## src/rtl/rf_write_arbiter_pkg.sv

```systemverilog
// rf_write_arbiter_pkg: shared constants and types for the register-file
// write arbiter.
//   ADDR_LEN / DATA_LEN : default register address / write data widths
//   RF_ZERO_ADDR        : hard-wired zero register (writes to it are dropped)
//   pick_t              : one arbiter pick (valid + requester index)
//   rr_next()           : round-robin pointer advance with wrap
package rf_write_arbiter_pkg;

  localparam int ADDR_LEN     = 5;
  localparam int DATA_LEN     = 32;
  localparam int RF_ZERO_ADDR = 0;

  // Wide enough for the largest supported requester count (8).
  localparam int PICK_IDX_W = 3;

  typedef struct packed {
    logic                  vld;
    logic [PICK_IDX_W-1:0] idx;
  } pick_t;

  // Slot after the last granted one, wrapping at n.
  function automatic int rr_next(input int last, input int n);
    return (last + 1) % n;
  endfunction

endpackage

```

## src/rtl/rf_write_arbiter_if.sv

```systemverilog
// rf_write_arbiter_if: writeback request bus plus the two RAM write ports.
//   req_valid_i/req_addr_i/req_data_i : per-requester requests (flattened,
//                                       requester i at [i*W +: W])
//   req_ready_o                       : per-requester accept
//   we1_o/waddr1_o/wdata1_o           : RAM write port 1
//   we2_o/waddr2_o/wdata2_o           : RAM write port 2
//   busy_o                            : any pending entry held
// master = requesters / RAM side, slave = arbiter.
interface rf_write_arbiter_if
  import rf_write_arbiter_pkg::*;
#(
  parameter int NUM_REQ = 4,
  parameter int ADDR_W  = ADDR_LEN,
  parameter int DATA_W  = DATA_LEN
);
  logic [NUM_REQ-1:0]        req_valid_i;
  logic [NUM_REQ*ADDR_W-1:0] req_addr_i;
  logic [NUM_REQ*DATA_W-1:0] req_data_i;
  logic [NUM_REQ-1:0]        req_ready_o;
  logic                      we1_o;
  logic [ADDR_W-1:0]         waddr1_o;
  logic [DATA_W-1:0]         wdata1_o;
  logic                      we2_o;
  logic [ADDR_W-1:0]         waddr2_o;
  logic [DATA_W-1:0]         wdata2_o;
  logic                      busy_o;

  modport master (
    output req_valid_i, req_addr_i, req_data_i,
    input  req_ready_o, we1_o, waddr1_o, wdata1_o,
           we2_o, waddr2_o, wdata2_o, busy_o
  );

  modport slave (
    input  req_valid_i, req_addr_i, req_data_i,
    output req_ready_o, we1_o, waddr1_o, wdata1_o,
           we2_o, waddr2_o, wdata2_o, busy_o
  );
endinterface

```

## src/rtl/rf_wr_rr_picker.sv

```systemverilog
// rf_wr_rr_picker: combinational round-robin selector for up to two
// pending entries per cycle.
//   pend_v    : pending-entry valid bits
//   pend_addr : flattened pending addresses (entry i at [i*ADDR_W +: ADDR_W])
//   rr_ptr    : scan start position
//   pick_a    : first valid entry in scan order
//   pick_b    : next valid entry whose address differs from pick_a's
//   grant     : one-hot-or-two-hot grant vector (pick_a | pick_b)
module rf_wr_rr_picker
  import rf_write_arbiter_pkg::*;
#(
  parameter int NUM_REQ = 4,
  parameter int ADDR_W  = ADDR_LEN,
  parameter int PTR_W   = $clog2(NUM_REQ)
)(
  input  logic [NUM_REQ-1:0]        pend_v,
  input  logic [NUM_REQ*ADDR_W-1:0] pend_addr,
  input  logic [PTR_W-1:0]          rr_ptr,
  output pick_t                     pick_a,
  output pick_t                     pick_b,
  output logic [NUM_REQ-1:0]        grant
);

  logic [PTR_W-1:0]  idx;
  logic [ADDR_W-1:0] cur_addr;
  logic [ADDR_W-1:0] a_addr;

  always_comb begin
    pick_a   = '0;
    pick_b   = '0;
    grant    = '0;
    idx      = '0;
    cur_addr = '0;
    a_addr   = '0;
    for (int k = 0; k < NUM_REQ; k++) begin
      idx      = PTR_W'((int'(rr_ptr) + k) % NUM_REQ);
      cur_addr = pend_addr[int'(idx)*ADDR_W +: ADDR_W];
      if (pend_v[idx]) begin
        if (!pick_a.vld) begin
          pick_a.vld = 1'b1;
          pick_a.idx = PICK_IDX_W'(idx);
          a_addr     = cur_addr;
          grant[idx] = 1'b1;
        end else if (!pick_b.vld && cur_addr != a_addr) begin
          // Same-address entries behind A are skipped so the two RAM ports
          // never target one register in the same cycle.
          pick_b.vld = 1'b1;
          pick_b.idx = PICK_IDX_W'(idx);
          grant[idx] = 1'b1;
        end
      end
    end
  end

endmodule

```

## src/rtl/rf_write_arbiter.sv

```systemverilog
// rf_write_arbiter: shares the two register-file RAM write ports among
// NUM_REQ writeback requesters, each with a 1-entry pending buffer.
//   clk_i   : clock, rising edge
//   rst_i   : asynchronous active-high reset
//   flush_i : synchronous discard of all pending entries
//   wb      : request bus, RAM write ports and busy (rf_write_arbiter_if.slave)
// Request accepted at edge N is pending in N+1, can be granted in N+1 and
// appears on the registered write port during N+2.
module rf_write_arbiter
  import rf_write_arbiter_pkg::*;
#(
  parameter int NUM_REQ   = 4,
  parameter int ADDR_W    = ADDR_LEN,
  parameter int DATA_W    = DATA_LEN,
  parameter int DROP_ZERO = 1
)(
  input logic               clk_i,
  input logic               rst_i,
  input logic               flush_i,
  rf_write_arbiter_if.slave wb
);

  localparam int PTR_W = $clog2(NUM_REQ);

  logic [NUM_REQ-1:0]             pend_v;
  logic [NUM_REQ-1:0][ADDR_W-1:0] pend_addr;
  logic [NUM_REQ-1:0][DATA_W-1:0] pend_data;
  logic [PTR_W-1:0]               rr_ptr;

  pick_t              pick_a, pick_b;
  logic [NUM_REQ-1:0] grant, ready, accept;
  logic [PTR_W-1:0]   a_idx, b_idx, last_idx;
  logic               a_zero, b_zero, a_wr, b_wr;

  logic              we1_q, we2_q;
  logic [ADDR_W-1:0] waddr1_q, waddr2_q;
  logic [DATA_W-1:0] wdata1_q, wdata2_q;

  rf_wr_rr_picker #(
    .NUM_REQ (NUM_REQ),
    .ADDR_W  (ADDR_W),
    .PTR_W   (PTR_W)
  ) u_picker (
    .pend_v    (pend_v),
    .pend_addr (pend_addr),
    .rr_ptr    (rr_ptr),
    .pick_a    (pick_a),
    .pick_b    (pick_b),
    .grant     (grant)
  );

  assign a_idx    = PTR_W'(pick_a.idx);
  assign b_idx    = PTR_W'(pick_b.idx);
  assign last_idx = pick_b.vld ? b_idx : a_idx;

  // Zero-register entries retire through a pick but never raise we.
  assign a_zero = (DROP_ZERO != 0) && (pend_addr[a_idx] == ADDR_W'(RF_ZERO_ADDR));
  assign b_zero = (DROP_ZERO != 0) && (pend_addr[b_idx] == ADDR_W'(RF_ZERO_ADDR));
  assign a_wr   = pick_a.vld && !a_zero;
  assign b_wr   = pick_b.vld && !b_zero;

  // Ready depends only on registered state, flush and reset, so there is no
  // path from the request inputs to any output. A granted slot frees up in
  // the same cycle, giving one write per requester per cycle.
  assign ready  = (~pend_v | grant) & {NUM_REQ{~(rst_i | flush_i)}};
  assign accept = wb.req_valid_i & ready;

  always_ff @(posedge clk_i or posedge rst_i) begin
    if (rst_i) begin
      pend_v    <= '0;
      pend_addr <= '0;
      pend_data <= '0;
    end else begin
      for (int i = 0; i < NUM_REQ; i++) begin
        if (flush_i) begin
          pend_v[i] <= 1'b0;
        end else if (accept[i]) begin
          pend_v[i]    <= 1'b1;
          pend_addr[i] <= wb.req_addr_i[i*ADDR_W +: ADDR_W];
          pend_data[i] <= wb.req_data_i[i*DATA_W +: DATA_W];
        end else if (grant[i]) begin
          pend_v[i] <= 1'b0;
        end
      end
    end
  end

  // Write ports and scheduler pointer. Flush discards this cycle's picks
  // and leaves the pointer where it is; addr/data hold when not writing.
  always_ff @(posedge clk_i or posedge rst_i) begin
    if (rst_i) begin
      rr_ptr   <= '0;
      we1_q    <= 1'b0;
      waddr1_q <= '0;
      wdata1_q <= '0;
      we2_q    <= 1'b0;
      waddr2_q <= '0;
      wdata2_q <= '0;
    end else begin
      we1_q <= 1'b0;
      we2_q <= 1'b0;
      if (!flush_i) begin
        if (a_wr) begin
          we1_q    <= 1'b1;
          waddr1_q <= pend_addr[a_idx];
          wdata1_q <= pend_data[a_idx];
        end
        if (b_wr) begin
          we2_q    <= 1'b1;
          waddr2_q <= pend_addr[b_idx];
          wdata2_q <= pend_data[b_idx];
        end
        if (pick_a.vld)
          rr_ptr <= PTR_W'(rr_next(int'(last_idx), NUM_REQ));
      end
    end
  end

  assign wb.req_ready_o = ready;
  assign wb.we1_o       = we1_q;
  assign wb.waddr1_o    = waddr1_q;
  assign wb.wdata1_o    = wdata1_q;
  assign wb.we2_o       = we2_q;
  assign wb.waddr2_o    = waddr2_q;
  assign wb.wdata2_o    = wdata2_q;
  assign wb.busy_o      = |pend_v;

endmodule

```

## src/flat_wrapper.sv

```systemverilog
// flat-port wrapper written by rule: the top's interface ports become plain ports
module rf_write_arbiter_flat import rf_write_arbiter_pkg::*;
#(
  parameter int NUM_REQ   = 4,
  parameter int ADDR_W    = ADDR_LEN,
  parameter int DATA_W    = DATA_LEN,
  parameter int DROP_ZERO = 1
)
  (clk_i, rst_i, flush_i, wb_req_valid_i, wb_req_addr_i, wb_req_data_i, wb_req_ready_o, wb_we1_o, wb_waddr1_o, wb_wdata1_o, wb_we2_o, wb_waddr2_o, wb_wdata2_o, wb_busy_o);
  rf_write_arbiter_if #(.NUM_REQ(NUM_REQ), .ADDR_W(ADDR_W), .DATA_W(DATA_W)) wb_i ();
  input logic clk_i;
  input logic rst_i;
  input logic flush_i;
  input wire logic [$bits(wb_i.req_valid_i)-1:0] wb_req_valid_i;
  input wire logic [$bits(wb_i.req_addr_i)-1:0] wb_req_addr_i;
  input wire logic [$bits(wb_i.req_data_i)-1:0] wb_req_data_i;
  output wire logic [$bits(wb_i.req_ready_o)-1:0] wb_req_ready_o;
  output wire logic [$bits(wb_i.we1_o)-1:0] wb_we1_o;
  output wire logic [$bits(wb_i.waddr1_o)-1:0] wb_waddr1_o;
  output wire logic [$bits(wb_i.wdata1_o)-1:0] wb_wdata1_o;
  output wire logic [$bits(wb_i.we2_o)-1:0] wb_we2_o;
  output wire logic [$bits(wb_i.waddr2_o)-1:0] wb_waddr2_o;
  output wire logic [$bits(wb_i.wdata2_o)-1:0] wb_wdata2_o;
  output wire logic [$bits(wb_i.busy_o)-1:0] wb_busy_o;
  assign wb_i.req_valid_i = wb_req_valid_i;
  assign wb_i.req_addr_i = wb_req_addr_i;
  assign wb_i.req_data_i = wb_req_data_i;
  assign wb_req_ready_o = wb_i.req_ready_o;
  assign wb_we1_o = wb_i.we1_o;
  assign wb_waddr1_o = wb_i.waddr1_o;
  assign wb_wdata1_o = wb_i.wdata1_o;
  assign wb_we2_o = wb_i.we2_o;
  assign wb_waddr2_o = wb_i.waddr2_o;
  assign wb_wdata2_o = wb_i.wdata2_o;
  assign wb_busy_o = wb_i.busy_o;
  rf_write_arbiter #(.NUM_REQ(NUM_REQ), .ADDR_W(ADDR_W), .DATA_W(DATA_W), .DROP_ZERO(DROP_ZERO)) u_core (.clk_i(clk_i), .rst_i(rst_i), .flush_i(flush_i), .wb(wb_i));
endmodule
```

## config.mk

```make
export PLATFORM = ihp-sg13g2
export DESIGN_NAME = rf_write_arbiter_flat
export DESIGN_NICKNAME = d
export VERILOG_FILES = /design/src/rtl/rf_write_arbiter_pkg.sv /design/src/rtl/rf_write_arbiter_if.sv /design/src/rtl/rf_wr_rr_picker.sv /design/src/rtl/rf_write_arbiter.sv /design/src/flat_wrapper.sv
export SDC_FILE = /design/constraint.sdc
export NUM_CORES = 1
export LEC_CHECK = 0
export BUFFER_PORTS_ARGS = -buffer_cell sg13g2_buf_2
export CAP_MARGIN = 5
export CORE_MARGIN = 24
export CORE_UTILIZATION = 35
export DETAILED_ROUTE_END_ITERATION = 12
export REMOVE_ABC_BUFFERS = 1
export SLEW_MARGIN = 10
export SYNTH_ARGS = -nofsm -noshare
export SYNTH_HDL_FRONTEND = slang
export SYNTH_HIERARCHICAL = 1
export SYNTH_SLANG_ARGS = --single-unit
```

## constraint.sdc

```tcl
create_clock -name clk_i -period 8.77 [get_ports clk_i]
set_clock_uncertainty 0.1 [all_clocks]
set_input_delay 0.4385 -clock clk_i [delete_from_list [all_inputs] [get_ports clk_i]]
set_output_delay 0.4385 -clock clk_i [all_outputs]
set_load 0.02 [all_outputs]
```

==> metrics, run 1 <==
status completed; Slew @ Worst Pin 1.21 ns; total CTS buffers 38; Hold/Removal Path Class flop to flop; Power Total 4.65 mW; gr usage total 7.55%; Slew HR 51.9%; Worst path top cell family by delay buffers and inverters; Final #Nets 1,394; maximum clock path buffer count 3; Mapped Avg Cell Area 24.9 um2; gate count after technology mapping 910; ANT cells 0; Worst setup EP type flop; Pwr Density 177 mW/mm2; Clk pin slew, worst setup/hold paths 0.03 ns; Post-DRT Antenna Nets 0; pin count of the biggest net entering global routing 9; Critical Path Fanout Max 8; f_max 188 MHz; Max stage delay on crit path 0.93 ns; unrepaired setup endpoints after global routing no; clock tree root driver cell buf_8; Synth Cell Area 0.0226 mm2; Iter 0 DRT Violations 462; CTS H-Tree Depth 3; Final min period 5.33 ns; setup TNS 0 ns; Max IR drop VDD 1.60 mV; FP Rows 66; Post-DP HPWL 42.9 mm; router iterations before antenna repair 5; vias per cell 6.84; CTS tree done; YS warnings 5; Starting Density 35.7%; total congestion overflow 0; signal arrival time at the worst endpoint 5.39 ns; crit path max-delay cell type a221oi_1; post-DR wirelength/cell 43.4 um; synth-to-layout area growth 15.8%; vias in the first global route 9,268; io pins 236; tap cells 0; Resized Gates After CTS 0; Critical Path, Cell by Cell buf_1 -> buf_1 -> buf_1 -> buf_1 -> buf_1 -> mux2_1 -> and2_1 -> a21oi_1 -> xnor2_1 -> nand2_1 -> or4_1 -> a21o_2 -> or2_1 -> a221oi_1 -> buf_1 -> mux4_1 -> nor3_2 -> a21oi_2 -> buf_1 -> buf_1 -> mux2_1; Filler cells 3,694; initial antenna violation count 0; Clk Latency, worst-skew pair 0.29 ns; Leak Pwr 2520 nW; routed via count 8,484; drt drc 0; fin. max-slew vios 0; Final Hold Fails 0; Setup Buffers After CTS 0; max-cap check violation count 0; Port Buffers 235; period utilization 60.8%; Final setup viols 0; layout cell share with drive strength beyond 1 23.9%; max-fanout violation count 0; RePlAce Congestion 0.556; die area 0.0914 mm2; CP bufs+invs 8; # hold bufs at CTS 0; first-pass GRT wire length 76.6 mm; Critical Path RT 8.84 ns; Die X 302 um; Core Area 0.0633 mm2; most frequent cell on the critical path buf_1; CP Class flop to flop; Die Span Y 302 um; CTS Sinks 230; Worst setup SP type flop; Routed WL 53.8 mm
[report_power, final]
part	internal [mW]	switching (mW)
combinational	0.916	0.730
clock	0.605	0.318
sequential	1.90	0.180
total	3.42	1.23
[state kept, by name, summed over array words and instances (netlist names)]
signal              flops
u_core/wb.wdata1_o     32
u_core/pend_v           4
u_core/wb.wdata2_o     32
u_core/rr_ptr           2
u_core/wb.waddr1_o      5
u_core/wb.we2_o         1
u_core/pend_data      128
u_core/pend_addr       20
u_core/wb.waddr2_o      5
u_core/wb.we1_o         1
[through the flow]
stage / hold WS [ns] / instance area [um2] / utilization, % / instances / setup WS, ns
after floorplan: 0.209 / 21500 / - / 843 / 1.11
after global placement: 0.189 / 24500 / 38.8 / 1199 / 3.53
after detailed placement: 0.192 / 24500 / 38.8 / 1199 / 3.38
after CTS: 0.201 / 26200 / 41.4 / 1241 / 3.38
after global routing: 0.199 / 26200 / 41.4 / 1241 / 3.08
final: 0.200 / 26200 / 41.4 / 1241 / 3.44
[worst paths after layout]
kind,start,to,slack [ns],depth (start not counted)
setup / recovery,u_core/rr_ptr[1],u_core/wb.wdata2_o[12],3.44,21
hold / removal,u_core/wb.waddr1_o[1],u_core/wb.waddr1_o[1],0.20,2
setup reg to reg,u_core/rr_ptr[1],u_core/wb.wdata2_o[12],3.44,21
hold reg to reg,u_core/wb.waddr1_o[1],u_core/wb.waddr1_o[1],0.20,2
max in group asynchronous,rst_i,u_core/pend_data[48],6.88,7
min in group asynchronous,rst_i,u_core/pend_addr[12],0.48,2
[cell type report]
class	count	area, um2	share of cell area [%]
multi-input cells	593	10200	38.8
inverters	20	109	0.415
flip-flops and latches	230	11300	43.0
clock inverters	1	7.26	0.0277
repair buffers	356	3010	11.5
clock buffers	41	1660	6.35
[layer usage]
metal	routed length (um)	up-vias	global-route usage, %
Metal3	24800	129	12.6
Metal2	28100	4022	18.0
Metal4	889	2	0.0991
Metal5	15	-	0
Metal1	-	4331	-
[tightest hold or removal path: stages (launching register included)]
cell and delay [ns]:
dfrbpq_1 0.17, inv_1 0.04, o21ai_1 0.05
[cells in the final DEF, fill, tap and decap left out, types with 2 or more instances in the layout]
master	instances
nor2_2	4
dfrbpq_1	230
or2_1	2
nand3b_1	2
and3_1	2
nand2b_1	14
mux2_2	8
o21ai_1	29
nand3_1	8
inv_1	20
and4_1	2
buf_2	235
or4_1	3
and2_1	32
nor3_2	2
mux4_1	83
a22oi_1	9
or3_1	4
nand2_1	38
a221oi_1	17
nor3_1	3
nand4_1	5
nor4_1	2
mux2_1	229
buf_1	121
xnor2_1	10
buf_8	9
nor2_1	25
a21oi_2	2
a21oi_1	31
buf_16	32
nor2b_1	13
a21o_1	7
xor2_1	3
Power figures use the tool's default switching activity.
==> run 2, diff against run 1 <==
clock period = 4.8 ns   (was 8.77 ns; I/O delays follow)
==> run 2 against run 1 <==
Net effect: clock power increased by 82%; flip-flop and latch count unchanged; power increased by 82%; worst setup slack lost 2.6 ns; global-route usage about the same; combinational power up 81%.
==> metrics, run 2 (synthesis gave the netlist of run 1 again) <==
status completed; Slew @ Worst Pin 1.00 ns; RR Endpoint u_core/wb.wdata2_o[24]; Clk pin slew, worst setup/hold paths 0.03 ns; Port Buffers 235; most frequent cells in the layout buf_2, dfrbpq_1, mux2_1, buf_1, mux4_1; Reg2Reg Depth 17; placed standard-cell area 0.0246 mm2; die area 0.0914 mm2; Post-Layout Cell Count 1,260; Final min period 3.96 ns; Pwr Density 320 mW/mm2; layout cell share with drive strength beyond 1 24.4%; Post-DRT Antenna Nets 0; Starting Density 35.7%; Combinational Power Share 35.3%; first-pass GRT wire length 76.6 mm; Die Span Y 302 um; signal arrival time at the worst endpoint 4.02 ns; post-DR wirelength/cell 42.5 um; Power Total 8.47 mW; Leak Pwr 2500 nW; crit path max-delay cell type buf_1; gr usage total 7.57%; f_max 253 MHz; # hold bufs at CTS 0; Die X 302 um; vias per cell 6.74; Setup Buffers After CTS 0; internal power 6.25 mW; largest reg by FF count u_core/pend_data; maximum clock path buffer count 3; switching pwr 2.22 mW; router iterations before antenna repair 5; CP Class flop to flop; io pins 236; Final Hold Fails 0; Final setup viols 0; placed instance count 1,203; max-fanout violation count 0; max-cap check violation count 0; sequential power share 44.8%; Critical Path Fanout Max 8; Worst setup SP type flop; design area 0.0265 mm2; most frequent cell on the critical path buf_1; Slew HR 60.1%; most common cell after layout, fill and taps aside buf_2; Final #Nets 1,413; RePlAce Congestion 0.550; Critical Path, Cell by Cell buf_1 -> buf_1 -> buf_1 -> mux4_1 -> and2_1 -> a221oi_1 -> xnor2_1 -> nand2_1 -> or4_1 -> a21o_2 -> or2_1 -> a221oi_1 -> buf_1 -> buf_1 -> buf_1 -> mux4_1 -> mux2_1; Clk Latency, worst-skew pair 0.29 ns; tap cells 0; synth-to-layout area growth 17.1%; Core Area 0.0633 mm2; Hold Path End u_core/pend_addr[0]; WHS 0.0415 ns; hold path start wb_req_addr_i[0]; sw frac 26.2%; pin count of the biggest net entering global routing 9; total congestion overflow 0; Max IR drop VDD 4.30 mV; CTS H-Tree Depth 3; max reg flops 128; Post-DP HPWL 43.0 mm; Filler cells 3,683; fin. max-slew vios 0; area occupied by registers 0.0113 mm2; FF-to-FF Start u_core/rr_ptr[1]; routed via count 8,490; Max stage delay on crit path 0.43 ns; CTS Sinks 230; FP Rows 66; WHS Path Cells 2; clock power share 19.9%; Worst setup EP type flop; clock tree root driver cell buf_8; Iter 0 DRT Violations 454; multi-input logic area 0.0102 mm2; total CTS buffers 38; setup TNS 0 ns; Critical Path RT 4.87 ns; CTS tree done; Worst R2R Setup Slack 0.84 ns; drt drc 0; Resized Gates After CTS 0; Routed WL 53.6 mm; initial antenna violation count 0; vias in the first global route 9,201; ANT cells 0; period utilization 82.4%; unrepaired setup endpoints after global routing no; Hold/Removal Path Class input pin to flop
-- run 2: cell types whose count changed in the layout (fill, tap and decap cells not counted), sizes merged --
cell,change
dlygate4sd3,+15
buf,+4
-- run 2: layout make-up --
class	instances	share of cell area, %
clock buffers	41	6.27
inverters	20	0.411
flip-flops and latches	230	42.5
repair buffers	375	12.5
multi-input cells	593	38.3
clock inverters	1	0.0274
-- run 2: routing by layer --
metal	wire [um]	global-route usage [%]	up-vias
Metal1	-	-	4357
Metal2	28000	18.2	3975
Metal3	24100	12.3	158
Metal4	1480	0.373	0
Metal5	0	0	-
-- run 2: through the flow --
step	utilization, %	setup WS, ns
finish	41.9	0.843
global route	41.9	0.583
CTS	41.5	0.856
detailed placement	38.8	0.885
global placement	38.8	0.950
floorplan	-	-2.86
-- run 2: critical path, delay by kind of cell (launching register included) --
kind	cells	cell delay, ns
xor+xnor	1	0.13
buf+inv	6	1.67
flops	1	0.21
simple gates	4	0.58
mux	3	0.66
compound gates	3	0.48
-- run 2: worst max-delay path by stage --
stage,from,endpoint,cells after the start
2_1_floorplan,u_core/rr_ptr[0],u_core/wb.wdata2_o[0],13
3_3_place_gp,u_core/rr_ptr[1],u_core/wb.wdata2_o[6],17
3_5_place_dp,u_core/rr_ptr[1],u_core/wb.wdata2_o[24],17
4_1_cts,u_core/rr_ptr[1],u_core/wb.wdata2_o[17],17
5_1_grt,u_core/rr_ptr[1],u_core/wb.wdata2_o[24],16
6_report,u_core/rr_ptr[1],u_core/wb.wdata2_o[24],17
-- run 2: power groups by stage --
stage / sequential (mW) / clock (mW) / combinational, mW
finish: 3.80 / 1.68 / 2.99
global route: 3.87 / 1.77 / 3.21
CTS: 3.81 / 1.70 / 3.00
detailed placement: 3.82 / 0 / 2.99
global placement: 3.81 / 0 / 2.96
floorplan: 3.96 / 0 / 2.40
==> run 3, diff against run 2 <==
ABC_AREA = 1   (was not set)
clock period = 4.15 ns   (was 4.8 ns; I/O delays follow)
==> run 3 against run 2 <==
Net effect: count of clock-buffer cells in the layout stayed put; worst hold slack worse by 0.013 ns; synthesized cell count up 56%; utilization up 3.3 points; largest power group is now combinational cells; critical path depth rose by 8; critical path type unchanged; combinational power rose by 65%; design area up 11%; largest cell class unchanged; global-route usage increased by 1.3 points.
==> metrics, run 3 <==
status completed; unrepaired setup endpoints after global routing no; WHS 0.0285 ns; Port Buffers 235; die area 0.0931 mm2; Resized Gates After CTS 0; WHS Path Cells 2; max-fanout violation count 0; CTS H-Tree Depth 3; CP Class flop to flop; initial antenna violation count 0; drt drc 0; switching pwr 4.23 mW; CTS tree done; WL Metal2 33.4 mm; Starting Density 35.6%; sequential power share 39.6%; routed via count 12,176; Worst setup EP type flop; DR WL Metal4 3.64 mm; # hold bufs at CTS 128; crit path max-delay cell type xor2_1; most common cell after layout, fill and taps aside nand2_1; Final Hold Fails 0; Final min period 3.59 ns; Die X 305 um; Clk Latency, worst-skew pair 0.30 ns; router iterations before antenna repair 5; routed wl Metal3 27.2 mm; clock power share 17.2%; Leak Pwr 2440 nW; internal power 7.17 mW; pre-CTS setup slack 0.626 ns; period utilization 86.6%; io pins 236; Core Area 0.0650 mm2; layout cell share with drive strength beyond 1 18.7%; clock tree root driver cell buf_8; CTS Sinks 230; synth-to-layout area growth 27.0%; Final setup viols 0; Clk pin slew, worst setup/hold paths 0.03 ns; hold path start wb_req_data_i[62]; Final #Nets 2,075; Setup Buffers After CTS 0; gr usage total 8.83%; largest reg by FF count u_core/pend_data; Worst path top cell family by delay simple AND/OR/NAND/NOR gates; design area 0.0294 mm2; Mapped Avg Cell Area 16.3 um2; Slew HR 78.1%; Worst setup SP type flop; Layout Utilization 45.2%; Synth Cell Area 0.0231 mm2; FP Rows 67; placed instance count 1,739; total CTS buffers 38; max reg flops 128; sw frac 37.1%; signal arrival time at the worst endpoint 3.66 ns; tap cells 0; Hold/Removal Path Class input pin to flop; first-pass GRT wire length 94.4 mm; Post-DRT Antenna Nets 0; Filler cells 3,850; maximum clock path buffer count 3; Reg2Reg Depth 25; Iter 0 DRT Violations 781; Combinational Power Share 43.2%; CP bufs+invs 6; placed standard-cell area 0.0254 mm2; setup TNS 0 ns; Die Span Y 305 um; total congestion overflow 0; Power Total 11.4 mW; RePlAce Congestion 0.541; Max stage delay on crit path 0.25 ns; Critical Path RT 4.22 ns; Worst Setup SP u_core/rr_ptr[1]; Critical Path Fanout Max 8; gate count after technology mapping 1,421; pin count of the biggest net entering global routing 9; Post-DP HPWL 51.1 mm; Pwr Density 388 mW/mm2; f_max 278 MHz; Slew @ Worst Pin 0.550 ns; YS warnings 5; ANT cells 0; vias per cell 6.34; setup slack after layout 0.558 ns; Max IR drop VDD 17.8 mV; FF-to-FF Start u_core/rr_ptr[1]; Post-Layout Cell Count 1,922; Crit path depth 25; fin. max-slew vios 0; vias in the first global route 12,215; Routed WL 64.2 mm; post-DR wirelength/cell 33.4 um; most frequent cells in the layout nand2_1, buf_2, dfrbpq_1, buf_1, a21oi_1; most frequent cell on the critical path nand2_1; max-cap check violation count 0
==> run 3: worst paths after layout <==
path                       slack [ns]                     end
max                              0.56  u_core/wb.wdata2_o[22]
min                              0.03    u_core/pend_data[62]
max reg2reg                      0.56  u_core/wb.wdata2_o[22]
min reg2reg                      0.19  u_core/wb.wdata2_o[12]
max in group asynchronous        2.70     u_core/pend_data[4]
min in group asynchronous        0.14   u_core/wb.waddr1_o[0]
==> run 3: metal layers <==
metal / track usage (%) / share of wire, % / up-vias
Metal1: - / - / 5983
Metal2: 22.1 / 52 / 5694
Metal3: 13.5 / 42 / 491
Metal4: 0.635 / 5.7 / 8
Metal5: 0 / 0.064 / -
==> run 3: final cells by class <==
| type | instances | area (um2) | share of cell area, % |
|---|---|---|---|
| sequential | 230 | 11300 | 38.3 |
| multi-input combinational | 1048 | 10400 | 35.3 |
| timing repair buffer | 558 | 5830 | 19.8 |
| clock buffer | 41 | 1660 | 5.66 |
| inverter | 44 | 263 | 0.895 |
| clock inverter | 1 | 7.26 | 0.0247 |
==> run 3: worst register-to-register path: stages (launching register included) <==
cell and delay (ns):
dfrbpq_1 0.22, buf_1 0.18, xor2_1 0.25, buf_1 0.20, nand2_1 0.07, nand2_1 0.08
nand3_1 0.12, nand3_1 0.06, nand2_1 0.06, nor2_1 0.10, nand3_1 0.19, a21oi_2 0.13
nand3_1 0.09, a21oi_1 0.15, buf_1 0.23, buf_1 0.22, nand2_1 0.09, a21oi_1 0.09
nor2_2 0.06, nor2_2 0.06, nand2_2 0.06, nand2_2 0.11, buf_2 0.19, buf_2 0.21
nand2_1 0.10, nand2_1 0.04
==> run 3: power by group through the flow <==
stage / Combinational (mW) / Clock, mW / Sequential [mW]
final: 4.93 / 1.96 / 4.51
after global placement: 4.71 / 0 / 4.53
after floorplan: 2.99 / 0 / 4.62
after detailed placement: 4.81 / 0 / 4.54
after global routing: 5.46 / 2.06 / 4.58
after CTS: 4.90 / 1.98 / 4.52
